`src/rtl/led_flow_sched_if.sv`:
```
// led_flow_sched_if: groups the user-facing signals of the LED flow scheduler.
//   key_mode_n  - raw mode pushbutton, active-low, asynchronous to the clock
//   key_speed_n - raw speed pushbutton, active-low, asynchronous to the clock
//   en          - run enable; 0 freezes the display
//   led[3:0]    - LED drive, 1 = on (registered)
//   mode[1:0]   - current pattern mode (registered)
//   speed[1:0]  - current speed level, 0 = slowest (registered)
// master: the board/environment side.  slave: the scheduler.
interface led_flow_sched_if;
  logic       key_mode_n;
  logic       key_speed_n;
  logic       en;
  logic [3:0] led;
  logic [1:0] mode;
  logic [1:0] speed;

  modport master (
    output key_mode_n,
    output key_speed_n,
    output en,
    input  led,
    input  mode,
    input  speed
  );

  modport slave (
    input  key_mode_n,
    input  key_speed_n,
    input  en,
    output led,
    output mode,
    output speed
  );
endinterface

```
`src/rtl/led_flow_sched.sv`:
```
// led_flow_sched: controller and scheduler for the 4-LED flow display.
// Synchronises and debounces the mode and speed pushbuttons, keeps the pattern
// mode (the FSM state) and speed level, runs the step-rate prescaler and
// sequences the LED register.
// Ports:
//   sys_clk50m - 50 MHz system clock
//   rst_n      - asynchronous active-low reset
//   bus        - led_flow_sched_if.slave (keys and en in; led, mode, speed out)
// Parameters:
//   TICK_DIV   - step period in clocks at speed 0; must be a multiple of 8
//   DEB_CNT    - debounce stability window in clocks
module led_flow_sched #(
  parameter int unsigned TICK_DIV = 12500000,
  parameter int unsigned DEB_CNT  = 1000000
) (
  input  logic             sys_clk50m,
  input  logic             rst_n,
  led_flow_sched_if.slave  bus
);

  localparam int unsigned PreW = $clog2(TICK_DIV);
  localparam int unsigned CntW = (DEB_CNT > 1) ? $clog2(DEB_CNT) : 1;

  localparam logic [CntW-1:0] DebLast  = CntW'(DEB_CNT - 1);
  // Last prescaler count for each speed level: period = TICK_DIV >> speed.
  localparam logic [PreW-1:0] PreLast0 = PreW'(TICK_DIV - 1);
  localparam logic [PreW-1:0] PreLast1 = PreW'((TICK_DIV >> 1) - 1);
  localparam logic [PreW-1:0] PreLast2 = PreW'((TICK_DIV >> 2) - 1);
  localparam logic [PreW-1:0] PreLast3 = PreW'((TICK_DIV >> 3) - 1);

  localparam int unsigned KeyMode  = 0;
  localparam int unsigned KeySpeed = 1;

  typedef enum logic [1:0] {
    StShiftL = 2'd0,
    StShiftR = 2'd1,
    StBounce = 2'd2,
    StBlink  = 2'd3
  } mode_e;

  function automatic logic [3:0] init_led(input mode_e m);
    unique case (m)
      StShiftL: init_led = 4'b0001;
      StShiftR: init_led = 4'b1000;
      StBounce: init_led = 4'b0001;
      StBlink:  init_led = 4'b1111;
      default:  init_led = 4'b0001;
    endcase
  endfunction

  // ---------------------------------------------------------------------------
  // Key path: 2-flop synchroniser, debounce counter, press pulse on 1->0.
  // ---------------------------------------------------------------------------
  logic [1:0]      raw_keys;
  logic [1:0]      sync1_q, sync2_q;
  logic [1:0]      stable_q, stable_d;
  logic [1:0]      press_q, press_d;
  logic [CntW-1:0] cnt_q [2];
  logic [CntW-1:0] cnt_d [2];

  assign raw_keys = {bus.key_speed_n, bus.key_mode_n};

  always_comb begin
    stable_d = stable_q;
    press_d  = '0;
    for (int k = 0; k < 2; k++) begin
      cnt_d[k] = '0;
      if (sync2_q[k] != stable_q[k]) begin
        if (cnt_q[k] == DebLast) begin
          stable_d[k] = ~stable_q[k];
        end else begin
          cnt_d[k] = cnt_q[k] + 1'b1;
        end
      end
      press_d[k] = stable_q[k] & ~stable_d[k];
    end
  end

  always_ff @(posedge sys_clk50m or negedge rst_n) begin
    if (!rst_n) begin
      sync1_q  <= '1;
      sync2_q  <= '1;
      stable_q <= '1;
      press_q  <= '0;
      cnt_q[0] <= '0;
      cnt_q[1] <= '0;
    end else begin
      sync1_q  <= raw_keys;
      sync2_q  <= sync1_q;
      stable_q <= stable_d;
      press_q  <= press_d;
      cnt_q[0] <= cnt_d[0];
      cnt_q[1] <= cnt_d[1];
    end
  end

  // ---------------------------------------------------------------------------
  // Mode FSM, speed, prescaler and LED sequencing.
  // ---------------------------------------------------------------------------
  mode_e           mode_q, mode_d;
  logic [1:0]      speed_q, speed_d;
  logic [PreW-1:0] pre_q, pre_d;
  logic [PreW-1:0] pre_last;
  logic [3:0]      led_q, led_d;
  logic            dir_up_q, dir_up_d;
  logic            mode_press, speed_press, tick;

  assign mode_press  = press_q[KeyMode];
  assign speed_press = press_q[KeySpeed];

  always_comb begin
    mode_d   = mode_q;
    speed_d  = speed_q;
    pre_d    = pre_q;
    led_d    = led_q;
    dir_up_d = dir_up_q;

    unique case (speed_q)
      2'd0:    pre_last = PreLast0;
      2'd1:    pre_last = PreLast1;
      2'd2:    pre_last = PreLast2;
      default: pre_last = PreLast3;
    endcase
    tick = bus.en && (pre_q == pre_last);

    if (speed_press) begin
      speed_d = speed_q + 2'd1;
    end

    if (mode_press) begin
      unique case (mode_q)
        StShiftL: mode_d = StShiftR;
        StShiftR: mode_d = StBounce;
        StBounce: mode_d = StBlink;
        default:  mode_d = StShiftL;
      endcase
    end

    // Any press restarts the step period.
    if (mode_press || speed_press || tick) begin
      pre_d = '0;
    end else if (bus.en) begin
      pre_d = pre_q + 1'b1;
    end

    // A mode press takes priority over a tick landing in the same cycle.
    if (mode_press) begin
      led_d    = init_led(mode_d);
      dir_up_d = 1'b1;
    end else if (tick) begin
      unique case (mode_q)
        StShiftL: begin
          if (!$onehot(led_q))       led_d = 4'b0001;
          else                       led_d = {led_q[2:0], led_q[3]};
        end
        StShiftR: begin
          if (!$onehot(led_q))       led_d = 4'b1000;
          else                       led_d = {led_q[0], led_q[3:1]};
        end
        StBounce: begin
          if (!$onehot(led_q)) begin
            led_d    = 4'b0001;
            dir_up_d = 1'b1;
          end else if (dir_up_q) begin
            if (led_q == 4'b1000) begin
              led_d    = 4'b0100;
              dir_up_d = 1'b0;
            end else begin
              led_d = led_q << 1;
            end
          end else begin
            if (led_q == 4'b0001) begin
              led_d    = 4'b0010;
              dir_up_d = 1'b1;
            end else begin
              led_d = led_q >> 1;
            end
          end
        end
        default: begin
          if (led_q == 4'b1111)      led_d = 4'b0000;
          else                       led_d = 4'b1111;
        end
      endcase
    end
  end

  always_ff @(posedge sys_clk50m or negedge rst_n) begin
    if (!rst_n) begin
      mode_q   <= StShiftL;
      speed_q  <= 2'd0;
      pre_q    <= '0;
      led_q    <= 4'b0000;
      dir_up_q <= 1'b1;
    end else begin
      mode_q   <= mode_d;
      speed_q  <= speed_d;
      pre_q    <= pre_d;
      led_q    <= led_d;
      dir_up_q <= dir_up_d;
    end
  end

  assign bus.led   = led_q;
  assign bus.mode  = mode_q;
  assign bus.speed = speed_q;

endmodule

```
`src/flat_wrapper.sv`:
```
// flat-port wrapper written by rule: the top's interface ports become plain ports
module led_flow_sched_flat 
#(
  parameter int unsigned TICK_DIV = 12500000,
  parameter int unsigned DEB_CNT  = 1000000
)
  (sys_clk50m, rst_n, bus_key_mode_n, bus_key_speed_n, bus_en, bus_led, bus_mode, bus_speed);
  led_flow_sched_if bus_i ();
  input  logic sys_clk50m;
  input  logic rst_n;
  input wire logic [$bits(bus_i.key_mode_n)-1:0] bus_key_mode_n;
  input wire logic [$bits(bus_i.key_speed_n)-1:0] bus_key_speed_n;
  input wire logic [$bits(bus_i.en)-1:0] bus_en;
  output wire logic [$bits(bus_i.led)-1:0] bus_led;
  output wire logic [$bits(bus_i.mode)-1:0] bus_mode;
  output wire logic [$bits(bus_i.speed)-1:0] bus_speed;
  assign bus_i.key_mode_n = bus_key_mode_n;
  assign bus_i.key_speed_n = bus_key_speed_n;
  assign bus_i.en = bus_en;
  assign bus_led = bus_i.led;
  assign bus_mode = bus_i.mode;
  assign bus_speed = bus_i.speed;
  led_flow_sched #(.TICK_DIV(TICK_DIV), .DEB_CNT(DEB_CNT)) u_core (.sys_clk50m(sys_clk50m), .rst_n(rst_n), .bus(bus_i));
endmodule
```
`config.mk`:
```
export PLATFORM = ihp-sg13g2
export DESIGN_NAME = led_flow_sched_flat
export DESIGN_NICKNAME = d
export VERILOG_FILES = /design/src/rtl/led_flow_sched_if.sv /design/src/rtl/led_flow_sched.sv /design/src/flat_wrapper.sv
export SDC_FILE = /design/constraint.sdc
export NUM_CORES = 1
export LEC_CHECK = 0
export CORE_UTILIZATION = 44
export DETAILED_ROUTE_END_ITERATION = 8
export DONT_BUFFER_PORTS = 1
export SETUP_SLACK_MARGIN = 0.4
export SYNTH_ARGS = -nofsm -noshare
export SYNTH_HDL_FRONTEND = slang
export SYNTH_SLANG_ARGS = --single-unit
export TNS_END_PERCENT = 20
```
`constraint.sdc`:
```
create_clock -name sys_clk50m -period 1.7 [get_ports sys_clk50m]
set_input_delay 0 -clock sys_clk50m [delete_from_list [all_inputs] [get_ports sys_clk50m]]
set_output_delay 0 -clock sys_clk50m [all_outputs]
set_load 0.02 [all_outputs]
```
==> results of run 1 <==
==> per-stage QoR <==
stage / hold WS [ps] / utilization [%]
floorplan: 50.84 / -
global placement: 53.48 / 44.09
detailed placement: 52.07 / 44.09
CTS: -198.2 / 47.31
global route: -210.7 / 47.79
finish: -227.5 / 47.79
==> cell families after synthesis <==
family                 Yosys count
flip-flops                      81
buffers and inverters           58
AND/OR/NAND/NOR                229
XOR/XNOR                        64
multiplexers                     8
AO/OA/AOI/OAI                   41
==> registers in the layout, indices dropped and copies added (netlist names) <==
register,count
u_core.press_q,2
u_core.bus.speed,2
u_core.sync1_q,2
u_core.pre_q,24
u_core.sync2_q,2
u_core.bus.led,4
u_core.bus.mode,2
u_core.cnt_q,40
u_core.dir_up_q,1
u_core.stable_q,2
==> Yosys cell counts, types with 2 or more instances <==
| cell | count |
|---|---|
| nand2_2 | 2 |
| xnor2_1 | 36 |
| nor4_2 | 2 |
| nor2_2 | 3 |
| nor3_2 | 2 |
| or3_1 | 2 |
| nand2_1 | 33 |
| nand3_1 | 21 |
| and3_1 | 5 |
| nor4_1 | 10 |
| a21oi_1 | 12 |
| xor2_1 | 28 |
| buf_2 | 8 |
| inv_1 | 23 |
| dfrbpq_1 | 81 |
| nor2b_1 | 13 |
| or2_1 | 5 |
| buf_8 | 6 |
| a221oi_1 | 7 |
| nor2_1 | 72 |
| nand3b_1 | 2 |
| buf_1 | 20 |
| nand2b_1 | 12 |
| mux2_1 | 8 |
| and2_1 | 5 |
| o21ai_1 | 17 |
| nor3_1 | 10 |
| a22oi_1 | 4 |
| and4_1 | 3 |
| or4_1 | 4 |
| nand4_1 | 23 |
==> layout make-up <==
cell class,instances,area (um^2)
clock buffers,17,391.9
clock inverters,15,81.65
fillers,1026,9284
inverters,24,136.1
multi-input cells,342,3578
flip-flops and latches,81,3975
repair buffers,37,333.9
==> metal layers <==
metal / vias to the layer above / routed length, um / track usage, %
Metal5: - / 20 / 0
Metal1: 1736 / - / -
Metal2: 1456 / 6059 / 14.18
Metal4: 2 / 294 / 0.01577
Metal3: 64 / 5002 / 9.100
==> power by group <==
| part | switching, W | internal (W) | total [W] |
|---|---|---|---|
| combinational | 0.0000670 | 0.0000782 | 0.000145 |
| clock | 0.000509 | 0.000736 | 0.00124 |
| sequential | 0.0000719 | 0.00268 | 0.00276 |
| total | 0.000648 | 0.00350 | 0.00415 |
==> path summary, 6_finish.rpt <==
kind / to / cells past startpoint / slack [ps]
max: u_core.bus.led[1] / 7 / 310
min: u_core.cnt_q[1] / 0 / -230
max reg2reg: u_core.bus.led[1] / 7 / 310
min reg2reg: u_core.sync2_q[1] / 0 / 190
max in group asynchronous: u_core.cnt_q[33] / 0 / 1860
min in group sys_clk50m: u_core.sync1_q[1] / 2 / 70
==> timing repair <==
action	in CTS	in global routing
setup buffers	2	8
setup endpoints to repair	34	50
cloned	0	0
resized for setup	8	7
pin swaps	3	7
hold endpoints to repair	91	81
==> flow_summary.ini, run 1 <==
[floorplanning]
row_count = 35
dieArea_um2 = 28910
start_util_pct = 45.11
io_pins = 13
core-area_um2 = 17780
die_w_um = 170.0
taps = 0
die_y_um = 170.0

[clocking]
clock_latency_ps = 340
cts_sinks = 81
clkTransAtPathRegs_ps = 30
cts_buffers = 17
root_buffer = buf_4
htree_levels = 4
cts_buffer_depth = 2
cts_tree = done
ctsHoldBuffers = 3

[critical_path]
end_kind = register
crit_buf_inv = 2
path_max_fanout = 5
cp.required_ps = 1900
cpMaxStageDelayCell = or4_1
arrival_ps = 1590
cp-start-kind = register
cp_top_family = simple AND/OR/NAND/NOR gates
cp_slowest_stage_delay_ps = 220
path_cells = inv_1, or4_1, a221oi_1, nand4_1, buf_2, mux2_1, o21ai_1
reg2reg_from = u_core.pre_q[14]
startpoint = u_core.pre_q[14]
crit_type = register to register

[sta]
fin_skew_ps = 6.993
maxSlewHeadroom_pct = 87.25
layout_setup_ws_ps = 310.9
tns_ps = 0
period_share_pct = 81.71
worst_slew_pin_slew_ps = 319.7
fin_crit_ps = 1389
drv_fanout = 1
finalHoldViolCount = 81
rsz0062_at_grt = true
timing.hold.ws_ps = -227.5
fmax_mhz = 719.9
setup_violations = 0
drv_slew = 0

[place]
gp_congestion = 0.4475
io_buffer_count = 0
dp_slack_ps = 244.7
dp_hpwl_mm = 7.713
placed_cells = 471
placed_cell_area_um2 = 7840

[synthesis]
synthSimpleGateAreaFrac_pct = 25.76
synth_mux_area_share_pct = 1.810
dominantRegCellSynth = dfrbpq_1
synth_xor_area_share_pct = 11.58
seq_area_frac_synth_pct = 49.47
yosys.area.top_type_share_pct = 49.47
yosysWarnings = 1
synth_area_per_cell_um2 = 16.68
syn-num-nets = 486
syn-cell-area_um2 = 8021
synth_cell_types = 33
synth-compound-area-share_pct = 5.246
synth.area.top_cells = dfrbpq_1, nor2_1, xnor2_1
synth_top_cell_by_area = dfrbpq_1
synth_comb_area_leader = simple AND/OR/NAND/NOR gates
synth-seq-cells = 81
netlist_instances = 481

[cells_and_area]
mostFrequentLayoutCells = dfrbpq_1, nor2_1, inv_1
finalNonFillerCells = 516
final_area_um2 = 8497
nNetsFinal = 508
area_growth_pct = 5.926
drive_above_1_share_pct = 8.721
final_common_cell = dfrbpq_1
antenna_cells = 0

[power]
power_density_nw_per_um2 = 487.9
vdd_drop_max_uv = 4332
report.power.total_w = 0.004146
p_leak_nw = 618.8

[route]
drt-pass1-iter-count = 4
wl_per_cell_um = 22.05
ant_nets = 0
drt_wl_total_mm = 11.38
vias = 3258
drt_iter0_markers = 218
drc_errors = 0
vias_per_cell = 6.314

[status]
failed_checks = hold timing, fanout limit
status = finished with violations

[global_route]
grt_max_degree = 82
grt_pass1_wl_mm = 19.43
grt.overflow.total = 0
grt_pass1_vias = 3289
grt_usage_pct = 5.690
grt_antenna_before_repair = 0

[min_path]
min_path_type = primary input to async pin

[flow_run]
drv_cap = 0
No activity file was read; power rests on OpenSTA's default activity.
==> inputs of run 2 (changes only) <==
clock period = 1.5 ns   (was 1.7 ns; I/O delays follow)
==> run 2 against run 1 <==
The flow still finishes with violations (hold timing, fanout limit). Largest cell class unchanged. Critical endpoint is now u_core.bus.led[0]. Final area up 4.4%. Highest routed layer unchanged. Clock skew down 3.4 ps. Cell count is 4.7% higher. Power grew 14%.
==> flow_summary.ini, run 2 (same netlist as run 1, synthesis figures left out) <==
[status]
status = finished with violations
failed_checks = hold timing, fanout limit

[global_route]
grt_antenna_before_repair = 0
grt.overflow.total = 0
grt_pass1_wl_mm = 19.56
grt_usage_pct = 5.717
grt_pass1_vias = 3378
grt_max_degree = 82

[floorplanning]
dieArea_um2 = 28910
start_util_pct = 45.11
die_y_um = 170.0
taps = 0
row_count = 35
die_w_um = 170.0
core-area_um2 = 17780
io_pins = 13

[sta]
drv_fanout = 1
rsz0062_at_grt = true
setup_violations = 0
fin_skew_ps = 3.598
maxSlewHeadroom_pct = 88.99
period_share_pct = 90.02
fmax_mhz = 740.5
fin_crit_ps = 1350
worst_slew_pin_slew_ps = 276.0
tns_ps = 0
finalHoldViolCount = 81
drv_slew = 0
timing.hold.ws_ps = -223.3

[cells_and_area]
fillers = 1008
drive_above_1_share_pct = 13.15
largest_reg_flops = 40
antenna_cells = 0
mostFrequentLayoutCells = dfrbpq_1, nor2_1, buf_1
area_growth_pct = 10.59
multi_input_area_um2 = 3623
final_util_pct = 49.89
largest_register = u_core.cnt_q
final_common_cell = dfrbpq_1
seq_area_um2 = 3988
nNetsFinal = 532

[place]
dp_hpwl_mm = 7.792
gp_congestion = 0.4490
io_buffer_count = 0

[min_path]
min_path_type = primary input to async pin

[route]
drt-pass1-iter-count = 4
metal2_length_mm = 6.429
wl_metal4_um = 251
ant_nets = 0
wl_per_cell_um = 21.66
drc_errors = 0
drt_iter0_markers = 203
vias_per_cell = 6.219
vias = 3358
drt_wl_total_mm = 11.70
metal3WireLength_mm = 5.004

[critical_path]
cp-start-kind = register
cp.required_ps = 1700
cpMaxStageDelayCell = dfrbpq_2
arrival_ps = 1550
r2r-end = u_core.bus.led[0]
path_max_fanout = 6
cp_top_family = simple AND/OR/NAND/NOR gates
end_kind = register
cp_slowest_stage_delay_ps = 220
path_cells = nand2_2, or4_1, a221oi_1, nand4_1, buf_2, mux2_1, o21ai_1
crit_buf_inv = 1
reg2reg_from = u_core.pre_q[4]
crit_type = register to register
worst-r2r-cell-count = 7
r2r_slack_ps = 150

[power]
vdd_drop_max_uv = 4287
power_density_nw_per_um2 = 534.0
report.power.total_w = 0.004737
p_leak_nw = 603.0

[clocking]
htree_levels = 4
cts_tree = done
cts_buffers = 17
root_buffer = buf_4
cts_sinks = 81
cts_buffer_depth = 2
ctsHoldBuffers = 3
clkTransAtPathRegs_ps = 30
clock_latency_ps = 330

[flow_run]
drv_cap = 0
## run 2: worst max-delay path by stage
stage          slack [ps]                start  cells past startpoint                 to
6_report              150      u_core.pre_q[4]                      7  u_core.bus.led[0]
5_1_grt                30  u_core.bus.speed[1]                      7  u_core.bus.led[0]
4_1_cts               180  u_core.bus.speed[1]                      6  u_core.bus.led[0]
3_5_place_dp           80      u_core.pre_q[2]                      5   u_core.pre_q[16]
3_3_place_gp          100      u_core.pre_q[2]                      6   u_core.pre_q[12]
2_1_floorplan         280  u_core.bus.speed[0]                      8  u_core.bus.led[3]
## run 2: final cells by class
| class | count | area share (%) |
|---|---|---|
| timing repair buffer | 61 | 7.302 |
| clock buffer | 17 | 4.418 |
| multi-input combinational | 342 | 40.85 |
| sequential | 81 | 44.96 |
| inverter | 24 | 1.555 |
| clock inverter | 15 | 0.9204 |
## run 2: what timing repair did
item	CTS	global route
resized for setup	17	21
setup buffers	11	16
pin swaps	15	16
hold endpoints to repair	90	81
setup endpoints to repair	52	56
## run 2: routing by layer
layer	share of wire, %	global-route usage (%)
Metal4	2.1	0
Metal3	43	9.124
Metal2	55	14.29
Metal5	0.085	0
## run 2: stage by stage
step / cells / hold WS [ps] / area, um^2 / worst slack (ps)
after floorplan: 481 / 50.84 / 8047 / 284.0
after global placement: 478 / 53.74 / 7904 / 101.5
after detailed placement: 478 / 51.76 / 7904 / 76.35
after CTS: 524 / -202.6 / 8608 / 183.5
after global routing: 540 / -230.2 / 8871 / 33.11
final: 540 / -223.3 / 8871 / 149.6
## run 2: worst register-to-register path: stages, from the launching register on
cell and delay, ps:
dfrbpq_2 220, nand2_2 50, or4_1 210, a221oi_1 180, nand4_1 200, buf_2 150
mux2_1 130, o21ai_1 80
## run 2: where the power goes
part	switching (W)	internal, W
logic	0.0000913	0.000114
registers	0.0000748	0.00304
clock network	0.000580	0.000833
total	0.000746	0.00399
==> inputs of run 3 (changes only) <==
CTS_CLUSTER_DIAMETER = 60   (was default)
MAX_ROUTING_LAYER = Metal4   (was default)
==> run 3 against run 2 <==
The flow still finishes with violations (hold timing, fanout limit). Via count decreased by 0.12%. Utilization did not move. Worst hold slack got worse by 2.0 ps. First-iteration DRC count up 8.9%. Maximum frequency hardly changed. Highest routed layer is now Metal4.
==> flow_summary.ini, run 3 (same netlist as run 1, synthesis figures left out) <==
[global_route]
grtUsagemetal2_pct = 14.35
grt_max_degree = 82
grtUsagemetal3_pct = 9.100
grt_pass1_vias = 3394
grt_antenna_before_repair = 0
busiest_layer = Metal2
grt_pass1_wl_mm = 19.63
use_metal4_pct = 0
grt_usage_pct = 7.932
grt.overflow.total = 0

[sta]
tns_ps = 0
fin_skew_ps = 4.699
rsz0062_at_grt = true
timing.hold.ws_ps = -225.3
drv_slew = 0
fin_crit_ps = 1350
maxSlewHeadroom_pct = 89.04
finalHoldViolCount = 81
period_share_pct = 90.00
worst_slew_pin_slew_ps = 274.7
fmax_mhz = 740.7
drv_fanout = 1
setup_violations = 0

[cells_and_area]
largest_register = u_core.cnt_q
nNetsFinal = 532
drive_above_1_share_pct = 13.15
area_growth_pct = 10.59
mostFrequentLayoutCells = dfrbpq_1, nor2_1, buf_1
final_common_cell = dfrbpq_1
fillers = 1008
final_area_um2 = 8871
largest_reg_flops = 40
final_util_pct = 49.89
finalNonFillerCells = 540
antenna_cells = 0

[floorplanning]
taps = 0
start_util_pct = 45.11
die_y_um = 170.0
row_count = 35
io_pins = 13
die_w_um = 170.0
core-area_um2 = 17780
dieArea_um2 = 28910

[min_path]
min_path_type = primary input to async pin

[place]
placed_cell_area_um2 = 7904
io_buffer_count = 0
dp_hpwl_mm = 7.792
placed_cells = 478
gp_congestion = 0.5506

[clocking]
cts_buffers = 17
clkTransAtPathRegs_ps = 30
clock_latency_ps = 330
root_buffer = buf_4
cts_buffer_depth = 2
htree_levels = 4
cts_tree = done
ctsHoldBuffers = 3
cts_sinks = 81

[route]
wl_per_cell_um = 21.65
drc_errors = 0
drt_iter0_markers = 221
vias_per_cell = 6.211
vias = 3354
drt-pass1-iter-count = 4
drt_wl_total_mm = 11.69
ant_nets = 0

[critical_path]
arrival_ps = 1550
cp-start-kind = register
crit_buf_inv = 1
cpMaxStageDelayCell = dfrbpq_2
reg2reg_from = u_core.pre_q[4]
r2r-end = u_core.bus.led[0]
crit_type = register to register
worst-r2r-cell-count = 7
cp.required_ps = 1700
end_kind = register
cp_top_family = simple AND/OR/NAND/NOR gates
r2r_slack_ps = 150
path_cells = nand2_2, or4_1, a221oi_1, nand4_1, buf_2, mux2_1, o21ai_1
cp_slowest_stage_delay_ps = 220
path_max_fanout = 6

[status]
failed_checks = hold timing, fanout limit
status = finished with violations

[power]
power_density_nw_per_um2 = 534.6
p_leak_nw = 603.0
report.power.total_w = 0.004742
vdd_drop_max_uv = 4321

[flow_run]
drv_cap = 0
## run 3: cell counts in the layout (fill, tap and decap cells not counted)
No cell type changed its count.
## run 3: timing repair
action,CTS,global route
hold endpoints to repair,90,81
setup endpoints to repair,52,56
resized for setup,17,21
setup buffers,11,16
pin swaps,15,16
## run 3: cell type report
type | count | area [um^2] | share of cell area, %
clock buffers | 17 | 391.9 | 4.418
inverters | 24 | 137.9 | 1.555
repair buffers | 61 | 647.7 | 7.302
multi-input cells | 342 | 3623 | 40.85
flip-flops and latches | 81 | 3988 | 44.96
clock inverters | 15 | 81.65 | 0.9204
## run 3: worst max path at each step
stage	cells past startpoint	endpoint	start
floorplan	8	u_core.bus.led[3]	u_core.bus.speed[0]
global placement	6	u_core.pre_q[12]	u_core.pre_q[2]
detailed placement	5	u_core.pre_q[16]	u_core.pre_q[2]
CTS	6	u_core.bus.led[0]	u_core.bus.speed[1]
global route	7	u_core.bus.led[0]	u_core.bus.speed[1]
finish	7	u_core.bus.led[0]	u_core.pre_q[4]
## run 3: report_power, final
group / switching, W / total, W / internal [W]
clock: 0.000585 / 0.00142 / 0.000833
sequential: 0.0000747 / 0.00312 / 0.00304
combinational: 0.0000919 / 0.000206 / 0.000114
total: 0.000751 / 0.00474 / 0.00399
## run 3: per-layer routing
metal	share of wire [%]	wire length (um)
Metal5	0	0
Metal4	2.0	234
Metal3	43	5064
Metal2	55	6394
## run 3: metrics by stage
stage / hold slack [ps] / worst slack, ps
finish: -225.3 / 150.0
global route: -232.9 / 32.72
CTS: -202.6 / 183.5
detailed placement: 51.76 / 76.35
global placement: 53.74 / 101.5
floorplan: 50.84 / 284.0
